<file path="src/rtl/servo_pwm_bank.sv">
// Multi-channel servo pulse generator: one shared prescaler/frame counter, per-channel
// position targets with optional per-frame slew limiting, widths applied only at frame boundaries.
module servo_pwm_bank #(
    parameter int NCH         = 4,
    parameter int POS_W       = 8,
    parameter int TICK_DIV    = 195,
    parameter int FRAME_TICKS = 5129,
    parameter int MIN_TICKS   = 140,
    parameter int SCALE_SHIFT = 1,
    parameter int SLEW        = 0
) (
    input  logic                                      clk,
    input  logic                                      rst,
    input  logic                                      wr_en,
    input  logic [((NCH > 1) ? $clog2(NCH) : 1)-1:0]  wr_ch,
    input  logic [POS_W-1:0]                          wr_pos,
    output logic [NCH-1:0]                            servo_pulse,
    output logic                                      frame_start,
    output logic [NCH-1:0]                            settled
);

    localparam int CHW = (NCH > 1) ? $clog2(NCH) : 1;
    localparam int WW  = $clog2(FRAME_TICKS);
    localparam int AW  = WW + POS_W + SCALE_SHIFT;
    localparam int PW  = $clog2(TICK_DIV);

    localparam logic [PW-1:0] PRESC_MAX = PW'(TICK_DIV - 1);
    localparam logic [WW-1:0] FCNT_MAX  = WW'(FRAME_TICKS - 1);
    localparam logic [AW-1:0] FMAX_A    = AW'(FRAME_TICKS - 1);
    localparam logic [AW-1:0] MIN_A     = AW'(MIN_TICKS);
    localparam logic [AW-1:0] SLEW_A    = AW'(SLEW);
    localparam logic [WW-1:0] RST_W     = (MIN_TICKS > FRAME_TICKS - 1) ? FCNT_MAX : WW'(MIN_TICKS);

    // Saturating position-to-width map; the wide sum cannot overflow before the clamp.
    function automatic logic [WW-1:0] tgt_width(input logic [POS_W-1:0] pos);
        logic [AW-1:0] sum;
        sum = MIN_A + (AW'(pos) << SCALE_SHIFT);
        if (sum > FMAX_A) begin
            tgt_width = FCNT_MAX;
        end else begin
            tgt_width = sum[WW-1:0];
        end
    endfunction

    function automatic logic [WW-1:0] slew_step(input logic [WW-1:0] cur, input logic [WW-1:0] tgt);
        logic [AW-1:0] c;
        logic [AW-1:0] t;
        logic [AW-1:0] nxt;
        c = AW'(cur);
        t = AW'(tgt);
        if (SLEW_A == '0) begin
            nxt = t;
        end else if (t > c) begin
            nxt = ((t - c) <= SLEW_A) ? t : (c + SLEW_A);
        end else begin
            nxt = ((c - t) <= SLEW_A) ? t : (c - SLEW_A);
        end
        slew_step = nxt[WW-1:0];
    endfunction

    logic [PW-1:0]    presc_q, presc_d;
    logic [WW-1:0]    fcnt_q, fcnt_d;
    logic [POS_W-1:0] tgt_pos_q [NCH];
    logic [POS_W-1:0] tgt_pos_d [NCH];
    logic [WW-1:0]    cur_w_q [NCH];
    logic [WW-1:0]    cur_w_d [NCH];
    logic [NCH-1:0]   pulse_q, pulse_d, settled_s;
    logic             frame_start_q;
    logic             tick_s, bound_s;

    // Shared timebase: prescaler and frame counter.
    always_comb begin
        tick_s  = (presc_q == PRESC_MAX);
        bound_s = tick_s && (fcnt_q == FCNT_MAX);
        if (tick_s) begin
            presc_d = '0;
        end else begin
            presc_d = presc_q + PW'(1'b1);
        end
        if (bound_s) begin
            fcnt_d = '0;
        end else if (tick_s) begin
            fcnt_d = fcnt_q + WW'(1'b1);
        end else begin
            fcnt_d = fcnt_q;
        end
    end

    // Per-channel target capture, boundary width update and pulse compare against the next count.
    always_comb begin
        for (int i = 0; i < NCH; i++) begin
            if (wr_en && (wr_ch == CHW'(i))) begin
                tgt_pos_d[i] = wr_pos;
            end else begin
                tgt_pos_d[i] = tgt_pos_q[i];
            end
            if (bound_s) begin
                cur_w_d[i] = slew_step(cur_w_q[i], tgt_width(tgt_pos_q[i]));
            end else begin
                cur_w_d[i] = cur_w_q[i];
            end
            pulse_d[i]   = (fcnt_d < cur_w_d[i]);
            settled_s[i] = (cur_w_q[i] == tgt_width(tgt_pos_q[i]));
        end
    end

    // State registers with synchronous reset.
    always_ff @(posedge clk) begin
        if (rst) begin
            presc_q       <= '0;
            fcnt_q        <= '0;
            pulse_q       <= '0;
            frame_start_q <= 1'b0;
            for (int i = 0; i < NCH; i++) begin
                tgt_pos_q[i] <= '0;
                cur_w_q[i]   <= RST_W;
            end
        end else begin
            presc_q       <= presc_d;
            fcnt_q        <= fcnt_d;
            pulse_q       <= pulse_d;
            frame_start_q <= bound_s;
            for (int i = 0; i < NCH; i++) begin
                tgt_pos_q[i] <= tgt_pos_d[i];
                cur_w_q[i]   <= cur_w_d[i];
            end
        end
    end

    assign servo_pulse = pulse_q;
    assign frame_start = frame_start_q;
    assign settled     = settled_s;

endmodule
</file>
<file path="config.mk">
export PLATFORM = ihp-sg13g2
export DESIGN_NAME = servo_pwm_bank
export DESIGN_NICKNAME = d
export VERILOG_FILES = /design/src/rtl/servo_pwm_bank.sv
export SDC_FILE = /design/constraint.sdc
export NUM_CORES = 1
export LEC_CHECK = 0
export BUFFER_PORTS_ARGS = -buffer_cell sg13g2_buf_2
export CAP_MARGIN = 20
export CORE_UTILIZATION = 60
export DETAILED_ROUTE_END_ITERATION = 12
export PLACE_DENSITY = 0.79
export SETUP_SLACK_MARGIN = 0.4
export SYNTH_ARGS = -nofsm -noshare
export SYNTH_HDL_FRONTEND = slang
export SYNTH_SLANG_ARGS = --single-unit
</file>
<file path="constraint.sdc">
create_clock -name clk -period 3.1 [get_ports clk]
set_clock_uncertainty 0.2 [all_clocks]
set_input_delay 0.155 -clock clk [delete_from_list [all_inputs] [get_ports clk]]
set_output_delay 0.155 -clock clk [all_outputs]
set_load 0.03 [all_outputs]
</file>
==> out/metrics.cfg, run 1 <==
[pwr]
peakVddDrop_mv=2.78
power.density_nw_per_um2=228
leakage_nw=448

[global_routing]
grt.total_usage_pct=10.7
grt_pass1_wl_um=39300
grt.metal2_usage_pct=27.4
antenna_found_initial=0
grt_overflow=0
top_usage_layer=Metal2
grt_pass1_vias=6056
metal4_usage_pct=0.898
metal3_usage_pct=15.9
grt_max_degree=17

[sta]
tns_ns=0
slew_headroom_pct=78.3
setup_viol_count_final=0
rsz0062_at_grt=true
holdWs_ns=0.0221
min_period_ns=2.63
slew_viol_final=0
hold_viol_final=0
finalCritPeriodShare_pct=85.0
drv_fanout=1
max_slew.worst_pin.slew_ns=0.544
fmax_mhz=380

[cts]
cts_root_buf=buf_8
cts_made_buffers=17
cts_max_path_buffers=2
clk_latency_ns=0.30
cts_htree_levels=4
cts_num_sinks=110
cts_tree=built
clk_pin_slew_ns=0.03

[floorplan]
die_area_um2=32300
core_um2=20100
die_w_um=180
ioPinCount=22
die_h_um=180
nWellTaps=0
start_util_pct=62.3
rows=37

[routing]
drt_iter0_markers=556
routedWlPerCell_um=25.0
dr_total_vias=6325
firstDrtPassIters=4
wirelength_um=24900
ant_nets=0
viasPerCell=6.34
drc_errors=0

[setup_path]
r2r_end=servo_pulse[0]
critPathMaxFanout=8
critPathLaunch=fcnt_q[1]
worstPathRequired_ns=3.06
path_cells=nor2_1 > nand4_1 > nor3_2 > buf_1 > mux2_1 > a221oi_1 > and3_1 > a221oi_1 > nor3_1 > o21ai_1 > a221oi_1
ff2ff_path_depth=11
rrSetupSlack_ns=0.47
critPathLaunchType=register
reg2reg_from=fcnt_q[1]
critical_path.most_common_cell=a221oi_1
slowest_delay_ns=0.33
cp-end-kind=register
critPathCapture=servo_pulse[0]
criticalPathCategory=reg -> reg
cp_slowest_cell=nand4_1
crit_arrival_ns=2.59

[min_path]
hold_path.class=in -> reg

[place]
hpwl_um=19600
gp_congestion=0.500
placement.io_buffers=21

[logic_synthesis]
postSynthAreaPerCell_um2=14.6
synth_top_cell_area_share_pct=43.0
synthTopCellsByArea=dfrbpq_1 (43%), nand2_1 (6.4%), a21oi_1 (5.5%), xnor2_1 (5.2%), nor2_1 (4.9%)
synth_top_area_cell=dfrbpq_1
synth_seq_cells=110
synth_cell_types=33
synth_area_um2=12500
synth_cells=862
seq_area_frac_synth_pct=43.0
yosysWarnings=1

[flow_run]
max_cap_viol_count=0

[layout]
area.sequential_um2=5390
syn2layout_area_growth_pct=13.3
fin_nets=1011
n_antenna_cell=0
multi_input_area_um2=6460
n_fill_cell=955
drive_above_1_share_pct=4.21

[outcome]
violations=fanout limit
outcome=finished with violations

==> Yosys cell counts (all sizes together) <==
cell type,number
or2,9
a21oi,76
dfrbpq,110
a21o,5
nand4,17
xor2,22
buf,63
and4,1
and2,42
nor4,13
nand2b,34
nor2,84
nand3b,8
and3,4
nor3,23
nand3,32
mux2,19
inv,31
tiehi,1
or4,3
or3,7
a221oi,22
xnor2,45
o21ai,57
nand2,110
a22oi,9
nor2b,15
==> cell usage in the layout (no fill, tap or decap), types with 15 or more instances in the layout <==
cell type / n
a21oi_1: 76
a221oi_1: 22
and2_1: 41
buf_1: 40
buf_16: 16
buf_2: 22
dfrbpq_1: 110
inv_1: 33
mux2_1: 19
nand2_1: 110
nand2b_1: 34
nand3_1: 32
nand4_1: 17
nor2_1: 84
nor2b_1: 15
nor3_1: 22
o21ai_1: 57
tiehi: 110
xnor2_1: 45
xor2_1: 22
==> layer usage <==
metal   wire, um  up-vias
Metal4      1960       11
Metal2     12400     2842
Metal1         -     3167
Metal5        72        -
Metal3     10500      305
==> worst min-delay path by stage <==
| stage | from | cells past startpoint | slack (ns) | to |
|---|---|---|---|---|
| floorplan | wr_pos[0] | 2 | 0.06 | tgt_pos_q[0][0] |
| finish | wr_ch[1] | 4 | 0.02 | tgt_pos_q[1][7] |
| global route | wr_ch[1] | 4 | 0.01 | tgt_pos_q[1][7] |
| detailed placement | cur_w_q[3][11] | 1 | 0.1 | cur_w_q[3][11] |
| CTS | wr_ch[1] | 4 | 0.0003 | tgt_pos_q[1][7] |
| global placement | cur_w_q[3][11] | 1 | 0.1 | cur_w_q[3][11] |
==> cell type report <==
class	count	share of cell area (%)
Multi-Input combinational cell	657	45.5
Tie cell	110	5.62
Timing Repair Buffer	71	4.48
Inverter	31	1.19
Clock inverter	2	0.0766
Sequential cell	110	37.9
Clock buffer	17	5.27
==> per-stage QoR <==
stage	total power, W	utilization [%]	setup WS [ns]	std cells	cell area [um^2]
global route	0.00333	70.6	0.310	998	14200
detailed placement	0.00208	65.9	0.447	965	13300
floorplan	0.00204	-	0.918	971	13300
global placement	0.00208	65.9	0.458	965	13300
finish	0.00325	70.6	0.466	998	14200
CTS	0.00327	70.4	0.417	993	14200
==> report_power, final <==
group / switching, W / internal [W]
combinational: 0.0000882 / 0.0000511
sequential: 0.0000149 / 0.00192
clock: 0.000400 / 0.000775
total: 0.000503 / 0.00274
==> critical path, delay by kind of cell, from the launching register on <==
family / cells / cell delay [ns]
AO/OA/AOI/OAI: 4 / 0.55
buffers and inverters: 1 / 0.23
flip-flops: 1 / 0.25
multiplexers: 1 / 0.22
AND/OR/NAND/NOR: 5 / 1.05
==> kinds of logic after synthesis <==
| kind of cell | after synthesis | synth area share, % |
|---|---|---|
| flops | 110 | 43.0 |
| simple gates | 402 | 27.5 |
| compound gates | 169 | 13.4 |
| xor+xnor | 67 | 7.75 |
| other cells | 1 | 0.0578 |
| mux | 19 | 2.75 |
| buf+inv | 94 | 5.52 |
==> registers in the layout, indices dropped and copies added, names as in the netlist <==
name	count
presc_q	8
tgt_pos_q	32
cur_w_q	52
servo_pulse	4
frame_start	1
fcnt_q	13
==> repair_timing <==
| action | in CTS | in global routing |
|---|---|---|
| setup buffers | 0 | 5 |
| resized for setup | 0 | 1 |
| setup endpoints to repair | 0 | 4 |
| hold buffers | 9 | 0 |
| endpoints found under the hold margin | 40 | 0 |
No activity file was read; power rests on OpenSTA's default activity.
==> run 2: changes to the inputs <==
Settings changed: CORE_UTILIZATION 60 to 56, PLACE_DENSITY 0.79 to 0.77.
Clock period 3.1 ns to 2.4 ns, I/O delays scaled along.
==> run 2 against run 1 <==
The run still ends with fanout limit unresolved. Worst hold slack better by 0.072 ns. Count of clock-buffer cells in the layout is 13 higher. Die area is 5.7% higher. Via count is 3.5% higher. Critical path depth is 1 higher. Non-clock buffer count is 86 higher. Core utilization is 0.91 points lower. Combinational power is 37% higher. Power is 32% higher. Critical path type unchanged. Largest power group unchanged.
==> out/metrics.cfg, run 2 (synthesized netlist as in run 1, its figures left out) <==
[setup_path]
worstPathRequired_ns=2.38  ; was 3.06 ns
crit_arrival_ns=2.20  ; was 2.59 ns
slowest_delay_ns=0.23  ; was 0.33 ns
ff2ff_path_depth=12  ; was 11
reg2reg_from=fcnt_q[1]  ; unchanged
critPathLaunchType=register  ; unchanged
crit_family=simple AND/OR/NAND/NOR gates  ; unchanged
r2r_end=servo_pulse[2]  ; was servo_pulse[0]
criticalPathCategory=reg -> reg  ; unchanged
cp-end-kind=register  ; unchanged
path_cells=and2_2 > nand4_1 > nor4_2 > nand3_1 > buf_2 > mux2_1 > o21ai_1 > nand3_1 > a221oi_1 > buf_1 > nand2b_1 > o21ai_1  ; was nor2_1 > nand4_1 > nor3_2 > buf_1 > mux2_1 > a221oi_1 > and3_1 > a221oi_1 > nor3_1 > o21ai_1 > a221oi_1
cp_slowest_cell=dfrbpq_2  ; was nand4_1
cp_num_buf_inv=2  ; was 1
rrSetupSlack_ns=0.18  ; was 0.47 ns
critPathMaxFanout=8  ; unchanged

[sta]
tns_ns=0  ; unchanged
fmax_mhz=451  ; was 380 MHz
max_slew.worst_pin.slew_ns=0.540  ; was 0.544 ns
finalCritPeriodShare_pct=92.4  ; was 85.0%
drv_fanout=1  ; unchanged
hold_viol_final=0  ; unchanged
setup_viol_count_final=0  ; unchanged
slew_viol_final=0  ; unchanged
min_period_ns=2.22  ; was 2.63 ns
rsz0062_at_grt=true  ; unchanged
slew_headroom_pct=78.5  ; was 78.3%

[min_path]
hold_path.class=reg -> reg  ; was in -> reg
min_path_cells=1  ; was 4
min_from=presc_q[0]  ; was wr_ch[1]
hold-path-endpoint=presc_q[0]  ; was tgt_pos_q[1][7]

[cts]
cts_made_buffers=17  ; unchanged
clk_pin_slew_ns=0.03  ; about the same
clk_latency_ns=0.31  ; was 0.30 ns
cts_htree_levels=4  ; unchanged
cts_max_path_buffers=2  ; unchanged
cts_num_sinks=110  ; unchanged
cts_tree=built  ; unchanged
cts_root_buf=buf_8  ; unchanged

[layout]
largest_reg_flops=52  ; unchanged
fin_area_um2=15300  ; was 14200 um^2
layout_common_cells=tiehi (110), nand2_1 (107), buf_1 (106), dfrbpq_1 (97), nor2_1 (77)  ; was nand2_1 (110), dfrbpq_1 (110), tiehi (110), nor2_1 (84), a21oi_1 (76)
top_regs=cur_w_q (52), tgt_pos_q (32), fcnt_q (13)  ; unchanged
syn2layout_area_growth_pct=22.2  ; was 13.3%
drive_above_1_share_pct=10.4  ; was 4.21%
final_core_util_pct=69.7  ; was 70.6%
fin_nets=1097  ; was 1011
n_antenna_cell=0  ; unchanged
final_common_cell=tiehi
regMostFlops=cur_w_q  ; unchanged

[pwr]
power_w=0.00430  ; was 0.00325 W
leakage_nw=502  ; was 448 nW
p_comb_share_pct=4.4  ; was 4.3%
p_sw_share_pct=16.0  ; was 15.5%
seq_power_share_pct=58.1  ; was 59.5%
clockPowerShare_pct=37.5  ; was 36.2%
p_sw_w=0.000687  ; was 0.000503 W
power.density_nw_per_um2=281  ; was 228 nW/um^2
power.internal_w=0.00362  ; was 0.00274 W
peakVddDrop_mv=14.0  ; was 2.78 mV

[floorplan]
core_um2=22000  ; was 20100 um^2
start_util_pct=57.0  ; was 62.3%
nWellTaps=0  ; unchanged
die_area_um2=34100  ; was 32300 um^2
ioPinCount=22  ; unchanged
die_w_um=185  ; was 180 um
rows=39  ; was 37
die_h_um=185  ; was 180 um

[routing]
viasPerCell=5.97  ; was 6.34
firstDrtPassIters=5  ; was 4
drt_iter0_markers=503  ; was 556
ant_nets=0  ; unchanged
wirelength_um=26100  ; was 24900 um
dr_total_vias=6544  ; was 6325
drc_errors=0  ; unchanged
routedWlPerCell_um=23.8  ; was 25.0 um

[place]
hpwl_um=19200  ; was 19600 um
dpl_cell_area_um2=13500  ; was 13300 um^2
gp_congestion=0.519  ; was 0.500
placement.io_buffers=21  ; unchanged

[global_routing]
antenna_found_initial=0  ; unchanged
grt_max_degree=17  ; unchanged
grt.total_usage_pct=10.5  ; was 10.7%
grt_pass1_vias=6297  ; was 6056
grt_overflow=0  ; unchanged
grt_pass1_wl_um=40800  ; was 39300 um

[flow_run]
max_cap_viol_count=0  ; unchanged

[outcome]
violations=fanout limit  ; unchanged
outcome=finished with violations  ; unchanged

[run 2: cell types whose count changed in the layout (fill, tap and decap cells not counted), sizes merged]
cell / before / now
dlygate4sd3: 9 / 14
buf: 79 / 173
[run 2: how the worst max path moves through the flow]
stage          startpoint        endpoint  slack [ns]  depth (start not counted)
6_report        fcnt_q[1]  servo_pulse[2]        0.18                         12
4_1_cts        presc_q[7]  servo_pulse[3]        0.27                         13
2_1_floorplan   fcnt_q[1]  servo_pulse[2]        0.25                         12
3_5_place_dp    fcnt_q[8]  servo_pulse[3]        0.08                         12
5_1_grt        presc_q[7]  servo_pulse[2]        0.04                         14
3_3_place_gp   presc_q[0]  servo_pulse[3]        0.11                         12
[run 2: what timing repair did]
action | in CTS | in global routing
setup buffers | 45 | 23
endpoints found under the hold margin | 48 | 0
hold buffers | 14 | 0
cloned | 0 | 0
resized for setup | 53 | 15
pin swaps | 47 | 23
setup endpoints to repair | 14 | 16
[run 2: worst reg2reg max path, stage delays in order, from the launching register on]
cell and delay [ns]:
dfrbpq_2 0.23, and2_2 0.18, nand4_1 0.16, nor4_2 0.23, nand3_1 0.11, buf_2 0.11
mux2_1 0.14, o21ai_1 0.16, nand3_1 0.11, a221oi_1 0.23, buf_1 0.12, nand2b_1 0.06
o21ai_1 0.04
[run 2: routing by layer]
layer   wire, um  global-route usage [%]
Metal3     11000                    15.9
Metal5         8                       0
Metal4      1610                   0.566
Metal2     13500                    26.9
[run 2: power by group through the flow]
stage | registers, W | clock network [W] | logic [W]
detailed placement | 0.00252 | 0 | 0.000168
global route | 0.00250 | 0.00170 | 0.000212
finish | 0.00250 | 0.00161 | 0.000190
CTS | 0.00250 | 0.00163 | 0.000184
global placement | 0.00252 | 0 | 0.000166
floorplan | 0.00251 | 0 | 0.000121
[run 2: area by class of cell]
cell class,instances,area [um^2]
Fill cell,1055,6670
Tie cell,110,798
Timing Repair Buffer,157,1480
Multi-Input combinational cell,657,6630
Clock buffer,30,844
Inverter,31,169
Sequential cell,110,5410
Clock inverter,2,10.9
[run 2: per-stage QoR]
step | hold WS (ns) | instances | worst slack (ns)
floorplan | 0.0258 | 971 | 0.247
global placement | 0.0999 | 983 | 0.110
detailed placement | 0.106 | 983 | 0.0822
CTS | 0.0955 | 1074 | 0.266
global route | 0.110 | 1097 | 0.0404
finish | 0.0940 | 1097 | 0.183
==> run 3: changes to the inputs <==
Settings changed: SETUP_SLACK_MARGIN 0.4 to 0.2.
==> run 3 against run 2 <==
Count of clock-buffer cells in the layout down 13. The run still ends with fanout limit unresolved. Cell count fell by 4.1%. Design area is 3.1% lower. Sequential power about the same. Largest power group unchanged. Die area unchanged. Setup slack better by 0.0018 ns. Combinational power shrank 2%. Sequential share of layout area increased by 1.1 points. Largest cell class unchanged. Maximum frequency hardly changed. Clock power down 6%. Core utilization decreased by 2.2 points.
==> out/metrics.cfg, run 3 (synthesized netlist as in run 1, its figures left out) <==
[setup_path]
ff2ff_path_depth=12  ; unchanged
slowest_delay_ns=0.18  ; was 0.23 ns
crit_arrival_ns=2.17  ; was 2.20 ns
reg2reg_from=presc_q[7]  ; was fcnt_q[1]
critPathMaxFanout=7  ; was 8
worstPathRequired_ns=2.36  ; was 2.38 ns
cp-end-kind=register  ; unchanged
path_cells=nor2b_2 > nand4_1 > buf_2 > nor3_2 > buf_8 > mux2_1 > a221oi_1 > and3_1 > a221oi_1 > nor3_1 > o21ai_1 > a221oi_1  ; was and2_2 > nand4_1 > nor4_2 > nand3_1 > buf_2 > mux2_1 > o21ai_1 > nand3_1 > a221oi_1 > buf_1 > nand2b_1 > o21ai_1
rrSetupSlack_ns=0.18  ; about the same
r2r_end=servo_pulse[0]  ; was servo_pulse[2]
criticalPathCategory=reg -> reg  ; unchanged
cp_slowest_cell=dfrbpq_1  ; was dfrbpq_2
critPathLaunchType=register  ; unchanged
critical_path.most_common_cell=a221oi_1

[min_path]
min_from=presc_q[0]  ; unchanged
hold-path-endpoint=presc_q[0]  ; unchanged
min_path_cells=1  ; unchanged
hold_path.class=reg -> reg  ; unchanged

[routing]
drc_errors=0  ; unchanged
ant_nets=0  ; unchanged
drt_iter0_markers=333  ; was 503
viasPerCell=6.02  ; was 5.97
dr_total_vias=6331  ; was 6544
wirelength_um=24600  ; was 26100 um
firstDrtPassIters=5  ; unchanged
routedWlPerCell_um=23.4  ; was 23.8 um

[sta]
max_slew.worst_pin.slew_ns=0.475  ; was 0.540 ns
tns_ns=0  ; unchanged
holdWs_ns=0.0987  ; was 0.0940 ns
rsz0062_at_grt=true  ; unchanged
finalCritPeriodShare_pct=92.3  ; was 92.4%
hold_viol_final=0  ; unchanged
fmax_mhz=451  ; about the same
slew_headroom_pct=81.0  ; was 78.5%
drv_fanout=1  ; unchanged
slew_viol_final=0  ; unchanged
setup_viol_count_final=0  ; unchanged
min_period_ns=2.22  ; about the same

[layout]
final_common_cell=tiehi  ; unchanged
n_antenna_cell=0  ; unchanged
n_fill_cell=1106  ; was 1055
syn2layout_area_growth_pct=18.4  ; was 22.2%
drive_above_1_share_pct=7.89  ; was 10.4%
layout_common_cells=tiehi (110), nand2_1 (108), dfrbpq_1 (102), nor2_1 (80), a21oi_1 (74)  ; was tiehi (110), nand2_1 (107), buf_1 (106), dfrbpq_1 (97), nor2_1 (77)
regMostFlops=cur_w_q  ; unchanged
fin_area_um2=14900  ; was 15300 um^2
largest_reg_flops=52  ; unchanged
fin_nets=1065  ; was 1097
top_regs=cur_w_q (52), tgt_pos_q (32), fcnt_q (13)  ; unchanged

[pwr]
p_sw_share_pct=15.5  ; was 16.0%
peakVddDrop_mv=4.99  ; was 14.0 mV
p_sw_w=0.000651  ; was 0.000687 W
power.internal_w=0.00355  ; was 0.00362 W
clockPowerShare_pct=36.1  ; was 37.5%
leakage_nw=524  ; was 502 nW
seq_power_share_pct=59.5  ; was 58.1%
p_comb_share_pct=4.4  ; about the same
power.density_nw_per_um2=283  ; was 281 nW/um^2

[cts]
cts_made_buffers=17  ; unchanged
cts_htree_levels=4  ; unchanged
clk_latency_ns=0.30  ; was 0.31 ns
cts_num_sinks=110  ; unchanged
cts_root_buf=buf_8  ; unchanged
cts_max_path_buffers=2  ; unchanged
cts_tree=built  ; unchanged
clk_pin_slew_ns=0.03  ; about the same

[global_routing]
grt_max_degree=17  ; unchanged
grt_overflow=0  ; unchanged
grt.total_usage_pct=9.84  ; was 10.5%
antenna_found_initial=0  ; unchanged
grt_pass1_wl_um=38500  ; was 40800 um
grt_pass1_vias=6092  ; was 6297

[floorplan]
ioPinCount=22  ; unchanged
rows=39  ; unchanged
die_h_um=185  ; unchanged
die_area_um2=34100  ; unchanged
start_util_pct=57.0  ; unchanged
die_w_um=185  ; unchanged
nWellTaps=0  ; unchanged
core_um2=22000  ; unchanged

[place]
dpl_cell_area_um2=13400  ; was 13500 um^2
hpwl_um=18800  ; was 19200 um
placement.io_buffers=21  ; unchanged
gp_congestion=0.489  ; was 0.519

[outcome]
outcome=finished with violations  ; unchanged
violations=fanout limit  ; unchanged

[flow_run]
max_cap_viol_count=0  ; unchanged

run 3: cell count changes in the layout (fill, tap and decap cells not counted), moves of 2 or more:
cell / delta
dfrbpq_2: -5
dlygate4sd3_1: +3
buf_1: -36
buf_8: -4
buf_2: -7
nor2_1: +3
nor4_2: -4
dfrbpq_1: +5
a21oi_1: +2
nor2_2: -3
nor4_1: +4
a21oi_2: -2
run 3: per-stage QoR:
stage          instances  total power, W  utilization, %  worst slack, ns
3_5_place_dp         984         0.00269            61.0           0.0965
5_1_grt             1052         0.00432            67.5           0.0706
2_1_floorplan        971         0.00263               -            0.218
3_3_place_gp         984         0.00268            61.0            0.137
4_1_cts             1034         0.00422            66.3            0.205
6_report            1052         0.00420            67.5            0.184
run 3: repair_timing:
action	4_1_cts	5_1_grt
hold endpoints to repair	44	0
hold buffers	17	0
pin swaps	11	23
setup endpoints to repair	4	7
gates resized for setup	13	28
setup buffers	14	18
run 3: worst max path at each step:
stage          startpoint        endpoint  slack (ns)  depth (start not counted)
2_1_floorplan   fcnt_q[1]  servo_pulse[2]        0.22                         12
3_3_place_gp   presc_q[1]  servo_pulse[2]        0.14                         13
3_5_place_dp   presc_q[1]  servo_pulse[1]         0.1                         12
4_1_cts        presc_q[1]  servo_pulse[0]        0.21                         13
5_1_grt        presc_q[0]  servo_pulse[1]        0.07                         13
6_report       presc_q[7]  servo_pulse[0]        0.18                         12
run 3: final cells by class:
cell class	instances	area, um^2	area share (%)
Clock buffer	17	749	5.04
Clock inverter	2	10.9	0.0733
Inverter	31	169	1.14
Multi-Input combinational cell	657	6540	44.0
Sequential cell	110	5400	36.4
Tie cell	110	798	5.37
Timing Repair Buffer	125	1180	7.97
run 3: per-layer routing:
| layer | GRT usage [%] | up-vias | routed length [um] |
|---|---|---|---|
| Metal1 | - | 3278 | - |
| Metal2 | 24.3 | 2825 | 12400 |
| Metal3 | 15.8 | 224 | 10900 |
| Metal4 | 0.0395 | 4 | 1250 |
| Metal5 | 0 | - | 20 |
run 3: critical path, delay by kind of cell (launching register included):
family	cells	cell delay (ns)
AND/OR/NAND/NOR	5	0.71
AO/OA/AOI/OAI	4	0.51
buffers and inverters	2	0.28
flip-flops	1	0.18
multiplexers	1	0.18
run 3: power groups by stage:
stage / registers [W] / logic [W] / clock network, W
2_1_floorplan: 0.00251 / 0.000121 / 0
3_3_place_gp: 0.00252 / 0.000165 / 0
3_5_place_dp: 0.00252 / 0.000166 / 0
4_1_cts: 0.00250 / 0.000182 / 0.00154
5_1_grt: 0.00250 / 0.000207 / 0.00161
6_report: 0.00250 / 0.000186 / 0.00152
